`src/rtl/hist_pkg.sv`:
```
// Shared constants and types for the histogram-equalization pipeline.
package hist_pkg;

    localparam int unsigned PIX_W     = 8;
    localparam int unsigned HIST_BINS = 256;
    localparam int unsigned FRAME_PIX = 76800;
    localparam int unsigned CNT_W     = 17;
    // Width of the signed equalized-histogram mapping values.
    localparam int unsigned EQ_W      = 20;

    typedef enum logic [1:0] {
        IDLE,
        STREAM,
        DRAIN
    } state_e;

endpackage

```
`src/rtl/lut_piksel_esleme_if.sv`:
```
// Pixel stream bundle: input stream (s_*) and remapped output stream (m_*).
interface lut_piksel_esleme_if;
    import hist_pkg::*;

    logic             s_valid;
    logic             s_ready;
    logic [PIX_W-1:0] s_data;
    logic             m_valid;
    logic             m_ready;
    logic [PIX_W-1:0] m_data;
    logic             m_last;

    // Environment side: sources input pixels, sinks remapped pixels.
    modport master (
        output s_valid, s_data, m_ready,
        input  s_ready, m_valid, m_data, m_last
    );

    // Remapper side.
    modport slave (
        input  s_valid, s_data, m_ready,
        output s_ready, m_valid, m_data, m_last
    );

endinterface

```
`src/rtl/lut_piksel_esleme_lut_bellek.sv`:
```
// 256x8 LUT RAM: synchronous write, synchronous read with read enable, no reset.
module lut_bellek
    import hist_pkg::*;
(
    input  logic             i_clk,
    input  logic             i_wr_en,
    input  logic [PIX_W-1:0] i_wr_addr,
    input  logic [PIX_W-1:0] i_wr_data,
    input  logic             i_rd_en,
    input  logic [PIX_W-1:0] i_rd_addr,
    output logic [PIX_W-1:0] o_rd_data
);

    logic [PIX_W-1:0] r_mem [HIST_BINS];
    logic [PIX_W-1:0] r_rd_data;

    // Write port.
    always_ff @(posedge i_clk) begin
        if (i_wr_en) begin
            r_mem[i_wr_addr] <= i_wr_data;
        end
    end

    // Read port; output holds while the read enable is low.
    always_ff @(posedge i_clk) begin
        if (i_rd_en) begin
            r_rd_data <= r_mem[i_rd_addr];
        end
    end

    assign o_rd_data = r_rd_data;

endmodule

```
`src/rtl/lut_piksel_esleme.sv`:
```
// LUT pixel remapper: loads a 256-entry mapping in IDLE, then streams one frame
// through it with a two-stage pipeline (LUT read, output register).
// Optional macro LUT_SAT_EN: clamp written values to 0..255 instead of truncating.
module lut_piksel_esleme #(
    parameter int unsigned PIX_W     = hist_pkg::PIX_W,
    parameter int unsigned FRAME_PIX = hist_pkg::FRAME_PIX,
    parameter int unsigned CNT_W     = hist_pkg::CNT_W
) (
    input  logic                              i_clk,
    input  logic                              i_rst_n,
    input  logic                              i_lut_wr_en,
    input  logic [PIX_W-1:0]                  i_lut_wr_addr,
    input  logic signed [hist_pkg::EQ_W-1:0]  i_lut_wr_data,
    input  logic                              i_lut_load_done,
    lut_piksel_esleme_if.slave                bus,
    output logic                              o_frame_done,
    output logic                              o_busy
);

    localparam int unsigned EQ_W = hist_pkg::EQ_W;
    localparam logic [CNT_W-1:0] LP_FRAME = CNT_W'(FRAME_PIX);
    localparam logic [CNT_W-1:0] LP_LAST  = CNT_W'(FRAME_PIX - 1);

    hist_pkg::state_e r_state, w_state_nxt;
    logic [CNT_W-1:0] r_pix_cnt;
    logic             w_en, w_s_ready, w_s_fire, w_m_fire, w_last_in;
    logic             w_wr_en;
    logic [PIX_W-1:0] w_wr_data, w_rd_data;
    logic             r_v1, r_l1;
    logic             r_m_valid, r_m_last, r_frame_done;
    logic [PIX_W-1:0] r_m_data;

    // Handshake and pipeline enable.
    always_comb begin
        w_en      = !r_m_valid || bus.m_ready;
        w_s_ready = (r_state == hist_pkg::STREAM) && w_en && (r_pix_cnt < LP_FRAME);
        w_s_fire  = bus.s_valid && w_s_ready;
        w_m_fire  = r_m_valid && bus.m_ready;
        w_last_in = (r_pix_cnt == LP_LAST);
        w_wr_en   = i_lut_wr_en && (r_state == hist_pkg::IDLE);
    end

`ifdef LUT_SAT_EN
    // Clamp the signed mapping value into the pixel range.
    always_comb begin
        w_wr_data = i_lut_wr_data[PIX_W-1:0];
        if (i_lut_wr_data[EQ_W-1]) begin
            w_wr_data = '0;
        end else if (|i_lut_wr_data[EQ_W-2:PIX_W]) begin
            w_wr_data = '1;
        end
    end
`else
    logic [EQ_W-PIX_W-1:0] w_unused_hi;

    // Plain truncation: keep the low pixel bits only.
    always_comb begin
        w_wr_data   = i_lut_wr_data[PIX_W-1:0];
        w_unused_hi = i_lut_wr_data[EQ_W-1:PIX_W];
    end
`endif

    lut_bellek u_lut_bellek (
        .i_clk     (i_clk),
        .i_wr_en   (w_wr_en),
        .i_wr_addr (i_lut_wr_addr),
        .i_wr_data (w_wr_data),
        .i_rd_en   (w_en),
        .i_rd_addr (bus.s_data),
        .o_rd_data (w_rd_data)
    );

    // State register.
    always_ff @(posedge i_clk or negedge i_rst_n) begin
        if (!i_rst_n) begin
            r_state <= hist_pkg::IDLE;
        end else begin
            r_state <= w_state_nxt;
        end
    end

    // Next-state logic.
    always_comb begin
        w_state_nxt = r_state;
        unique case (r_state)
            hist_pkg::IDLE:   if (i_lut_load_done)          w_state_nxt = hist_pkg::STREAM;
            hist_pkg::STREAM: if (w_s_fire && w_last_in)    w_state_nxt = hist_pkg::DRAIN;
            hist_pkg::DRAIN:  if (w_m_fire && r_m_last)     w_state_nxt = hist_pkg::IDLE;
            default:                                        w_state_nxt = hist_pkg::IDLE;
        endcase
    end

    // Accepted-pixel counter; cleared on frame start, stops at FRAME_PIX.
    always_ff @(posedge i_clk or negedge i_rst_n) begin
        if (!i_rst_n) begin
            r_pix_cnt <= '0;
        end else if ((r_state == hist_pkg::IDLE) && i_lut_load_done) begin
            r_pix_cnt <= '0;
        end else if (w_s_fire) begin
            r_pix_cnt <= r_pix_cnt + CNT_W'(1);
        end
    end

    // Pipeline valid/last tracking and output register; everything holds on stall.
    always_ff @(posedge i_clk or negedge i_rst_n) begin
        if (!i_rst_n) begin
            r_v1         <= 1'b0;
            r_l1         <= 1'b0;
            r_m_valid    <= 1'b0;
            r_m_last     <= 1'b0;
            r_m_data     <= '0;
            r_frame_done <= 1'b0;
        end else begin
            r_frame_done <= w_m_fire && r_m_last;
            if (w_en) begin
                r_v1      <= w_s_fire;
                r_l1      <= w_s_fire && w_last_in;
                r_m_valid <= r_v1;
                r_m_last  <= r_v1 && r_l1;
                if (r_v1) begin
                    r_m_data <= w_rd_data;
                end
            end
        end
    end

    assign bus.s_ready  = w_s_ready;
    assign bus.m_valid  = r_m_valid;
    assign bus.m_data   = r_m_data;
    assign bus.m_last   = r_m_last;
    assign o_frame_done = r_frame_done;
    assign o_busy       = (r_state != hist_pkg::IDLE);

endmodule
```
`src/flat_wrapper.sv`:
```
// flat-port wrapper written by rule: the top's interface ports become plain ports
module lut_piksel_esleme_flat 
#(
    parameter int unsigned PIX_W     = hist_pkg::PIX_W,
    parameter int unsigned FRAME_PIX = hist_pkg::FRAME_PIX,
    parameter int unsigned CNT_W     = hist_pkg::CNT_W
)
  (i_clk, i_rst_n, i_lut_wr_en, i_lut_wr_addr, i_lut_wr_data, i_lut_load_done, o_frame_done, o_busy, bus_s_valid, bus_s_data, bus_m_ready, bus_s_ready, bus_m_valid, bus_m_data, bus_m_last);
  lut_piksel_esleme_if bus_i ();
  input  logic i_clk;
  input  logic i_rst_n;
  input  logic i_lut_wr_en;
  input  logic [PIX_W-1:0] i_lut_wr_addr;
  input  logic signed [hist_pkg::EQ_W-1:0] i_lut_wr_data;
  input  logic i_lut_load_done;
  output logic o_frame_done;
  output logic o_busy;
  input wire logic [$bits(bus_i.s_valid)-1:0] bus_s_valid;
  input wire logic [$bits(bus_i.s_data)-1:0] bus_s_data;
  input wire logic [$bits(bus_i.m_ready)-1:0] bus_m_ready;
  output wire logic [$bits(bus_i.s_ready)-1:0] bus_s_ready;
  output wire logic [$bits(bus_i.m_valid)-1:0] bus_m_valid;
  output wire logic [$bits(bus_i.m_data)-1:0] bus_m_data;
  output wire logic [$bits(bus_i.m_last)-1:0] bus_m_last;
  assign bus_i.s_valid = bus_s_valid;
  assign bus_i.s_data = bus_s_data;
  assign bus_i.m_ready = bus_m_ready;
  assign bus_s_ready = bus_i.s_ready;
  assign bus_m_valid = bus_i.m_valid;
  assign bus_m_data = bus_i.m_data;
  assign bus_m_last = bus_i.m_last;
  lut_piksel_esleme #(.PIX_W(PIX_W), .FRAME_PIX(FRAME_PIX), .CNT_W(CNT_W)) u_core (.i_clk(i_clk), .i_rst_n(i_rst_n), .i_lut_wr_en(i_lut_wr_en), .i_lut_wr_addr(i_lut_wr_addr), .i_lut_wr_data(i_lut_wr_data), .i_lut_load_done(i_lut_load_done), .bus(bus_i), .o_frame_done(o_frame_done), .o_busy(o_busy));
endmodule
```
`config.mk`:
```
export PLATFORM = asap7
export DESIGN_NAME = lut_piksel_esleme_flat
export DESIGN_NICKNAME = d
export VERILOG_FILES = /design/src/rtl/hist_pkg.sv /design/src/rtl/lut_piksel_esleme_if.sv /design/src/rtl/lut_piksel_esleme_lut_bellek.sv /design/src/rtl/lut_piksel_esleme.sv /design/src/flat_wrapper.sv
export SDC_FILE = /design/constraint.sdc
export NUM_CORES = 2
export LEC_CHECK = 0
export ABC_AREA = 1
export BUFFER_PORTS_ARGS = -buffer_cell BUFx4_ASAP7_75t_R
export CELL_PAD_IN_SITES_DETAIL_PLACEMENT = 1
export CELL_PAD_IN_SITES_GLOBAL_PLACEMENT = 1
export CORE_AREA = 1 1 59.2 59.4
export CORNER = BC
export CTS_CLUSTER_DIAMETER = 40
export DETAILED_ROUTE_END_ITERATION = 7
export DIE_AREA = 0 0 60.2 60.4
export GPL_TIMING_DRIVEN = 0
export PLACE_DENSITY_LB_ADDON = 0.12
export SLEW_MARGIN = 40
export SYNTH_ARGS = -nofsm -noshare
export SYNTH_HDL_FRONTEND = slang
export SYNTH_SLANG_ARGS = --single-unit
```
`constraint.sdc`:
```
# times in ps, capacitances in fF
create_clock -name i_clk -period 435 [get_ports i_clk]
set_clock_uncertainty 10 [all_clocks]
set_input_delay 65.25 -clock i_clk [delete_from_list [all_inputs] [get_ports i_clk]]
set_output_delay 65.25 -clock i_clk [all_outputs]
set_load 10 [all_outputs]
```
==> metrics <==
Final Core Density 47.35%; Setup crit end kind output pin; Initial Util 44.66%; Avg Inst Size Synth 0.1280 um2; drt wl/cell 6.052 um; root buffer cell BUFx16f; clock-pin slew on the worst setup and hold paths 14 ps; htree depth 3; placed cells 12.55k; Power Total 17.45 mW; Max-Slew Margin vs Limit 49.26%; worst r2r path cells 9; Total Wirelength 77.35 mm; class of the worst hold path input pin to flop; fmax 2953 MHz; flop and latch count out of synthesis 2,088; Synth Warn # 1; hold endpoint u_core.r_v1; Seq/Total Area, Yosys 40.38%; CP Max Fanout 5; FFs w/ async S/R, synth 1.533%; Worst R2R Start u_core.r_state[1]; Via density 10.14; vias in the first global route 101.5k; cell with the most instances after synthesis DFFHQNx1; final worst path period share 77.83%; run status completed; initial DRC count 2,508; Routed Antenna Nets 0; cts repair resizes 0; non-filler cells, final 12.78k; post-detail-place hpwl 54.37 mm; drt pass-1 iters 6; final setup fails 0; routed vias 129.6k; Sink Count 2,088; Slew @ Worst Pin 162.4 ps; CORE AREA 3392 um2; RR Endpoint u_core.u_lut_bellek.r_mem[211][3]; RSZ-0062 raised after global routing false; worst-skew pair later-pin latency 110 ps; Synth cell types 38; diode count 0; Hold Vio Cnt, Final 0; FF-to-FF setup slack 103 ps; CP Launch Type flop; max_cap viols 0; CTS tree built; largest net degree at the start of global routing 33; Layout Nets 12.08k; most frequent cells after synthesis DFFHQNx1, OA21x2, NAND2x1; synthesized cell area 1515 um2; Overflow after GRT 0; hold path start bus_m_ready; Synth area leaders DFFHQNx1, OA21x2, NAND2x1; first-pass GRT wire length 95.27 mm; Post-route DRC 0; Synth Instances 11.83k; predominant post-synthesis flop cell DFFHQNx1; Crit Path Category flop to output pin; Arrival @ worst endpoint 263 ps; Leakage 1101 nW; Setup TNS 0 ps; CTS buffer count 119; Horiz. Die Dim 60.20 um; die area 3636 um2; final slew viol count 0; port bufs 32; fin crit period 338.6 ps; Worst IR Drop VDD 6459 uV; share of layout cells above drive strength 1 29.83%; Syn-to-layout area delta 6.019%; area share of the largest cell type after synthesis 39.58%; # IOs 55; GRT Util Overall 24.41%; cell taking the most area after synthesis DFFHQNx1; Cell Rows 216; Die Ht 60.40 um; GPL Wtd Cong 0.7225; Filler cells 21.72k; Clock Tree Buf Depth 4; Critical Path RT 360 ps; hold depth 7; pwr dens 10,860 nW/um2
==> routing by layer <==
metal | global-route usage, % | vias up | wire length [um]
M2 | 47.37 | 74080 | 22490
M7 | 0.05603 | - | 40
M3 | 46.99 | 13620 | 34360
M5 | 10.85 | 225 | 5751
M6 | 0.1025 | 22 | 251
M1 | - | 39030 | -
M4 | 15.46 | 2644 | 14460
==> worst max path at each step <==
| stage | start | end | slack, ps | cells past startpoint |
|---|---|---|---|---|
| after floorplan | i_lut_wr_en | u_core.u_lut_bellek.r_mem[68][6] | 184 | 9 |
| after detailed placement | bus_s_data[0] | u_core.u_lut_bellek.o_rd_data[7] | 21 | 13 |
| after global routing | u_core.r_pix_cnt[13] | bus_s_ready | 78 | 7 |
| after CTS | u_core.r_pix_cnt[13] | bus_s_ready | 74 | 7 |
| after global placement | bus_s_data[0] | u_core.u_lut_bellek.o_rd_data[0] | 21 | 13 |
| final | u_core.r_pix_cnt[13] | bus_s_ready | 96 | 7 |
==> final cells by class <==
type | count | area (um2) | area share (%)
tap | 650 | 18.95 | 1.180
buffer | 991 | 95.89 | 5.971
clock inverter | 19 | 2.347 | 0.1462
inverter | 759 | 33.27 | 2.072
clock buffer | 191 | 63.50 | 3.954
sequential | 2088 | 611.7 | 38.09
multi-input combinational | 7995 | 773.9 | 48.19
timing repair buffer | 56 | 5.016 | 0.3123
tie | 32 | 1.400 | 0.08716
==> logic make-up after synthesis <==
kind of cell / after synthesis / synth area share, %
buffers and inverters: 1750 / 8.527
AOI/OAI and AO/OA: 4650 / 31.05
other: 1 / 0.002888
xor gates and xnor gates: 1 / 0.01059
DFF: 2088 / 40.38
and+or+nand+nor: 3344 / 20.03
==> cell usage in the layout (no fill, tap or decap), drive strengths merged <==
master     Yosys  final
NOR3          13     13
INV          759    775
OR4            1      1
AND2          58     58
AOI211        24     24
TIEHI          1     32
OA21        2041   2041
AND5           1      1
AOI22         11     11
OR2           87     87
OAI22         19     19
OA211          3      3
DFFASRHQN     32     32
OA22           3      3
OA31           1      1
OAI21        716    716
DFFHQN      2056   2056
CKINVDC        0      3
AND3          64     64
NAND2       1887   1887
AND4           2      2
NOR2        1228   1228
AOI21        295    295
BUF          991   1238
OR5            3      3
XOR2           1      1
AO21        1537   1537
==> metrics by stage <==
stage | hold WS (ps) | area [um2] | setup slack [ps]
2_1_floorplan | 28.19 | 1516 | 184.5
3_3_place_gp | 29.40 | 1538 | 21.49
3_5_place_dp | 30.13 | 1538 | 20.96
4_1_cts | 0.05748 | 1606 | 73.77
5_1_grt | 14.74 | 1606 | 78.27
6_report | 24.32 | 1606 | 96.42
==> worst max-delay path: stages, from the launching register on <==
cell         delay, ps
DFFASRHQNx1         39
INVx1               23
NAND2x1              9
INVx1               15
NOR2x1               9
AO21x1              19
AND2x2              17
BUFx4               25
==> power by group <==
group	leakage, nW	internal, mW	switching, mW
clock network	65.8	4.36	2.88
registers	285	7.52	0.118
logic	750	0.860	1.72
total	1100	12.7	4.71
==> flip-flops by register name, summed over array words and instances (netlist names) <==
register	cells
u_core.u_lut_bellek.r_mem	2048
u_core.r_pix_cnt	17
u_core.bus.m_data	8
u_core.u_lut_bellek.o_rd_data	8
u_core.r_state	2
u_core.bus.m_last	1
u_core.bus.m_valid	1
u_core.o_frame_done	1
u_core.r_l1	1
u_core.r_v1	1
==> repair_timing <==
action | CTS | global route
hold endpoints to repair | 98 | 0
setup buffers | 0 | 0
hold buffers | 24 | 0
No activity file was read; power rests on OpenSTA's default activity.
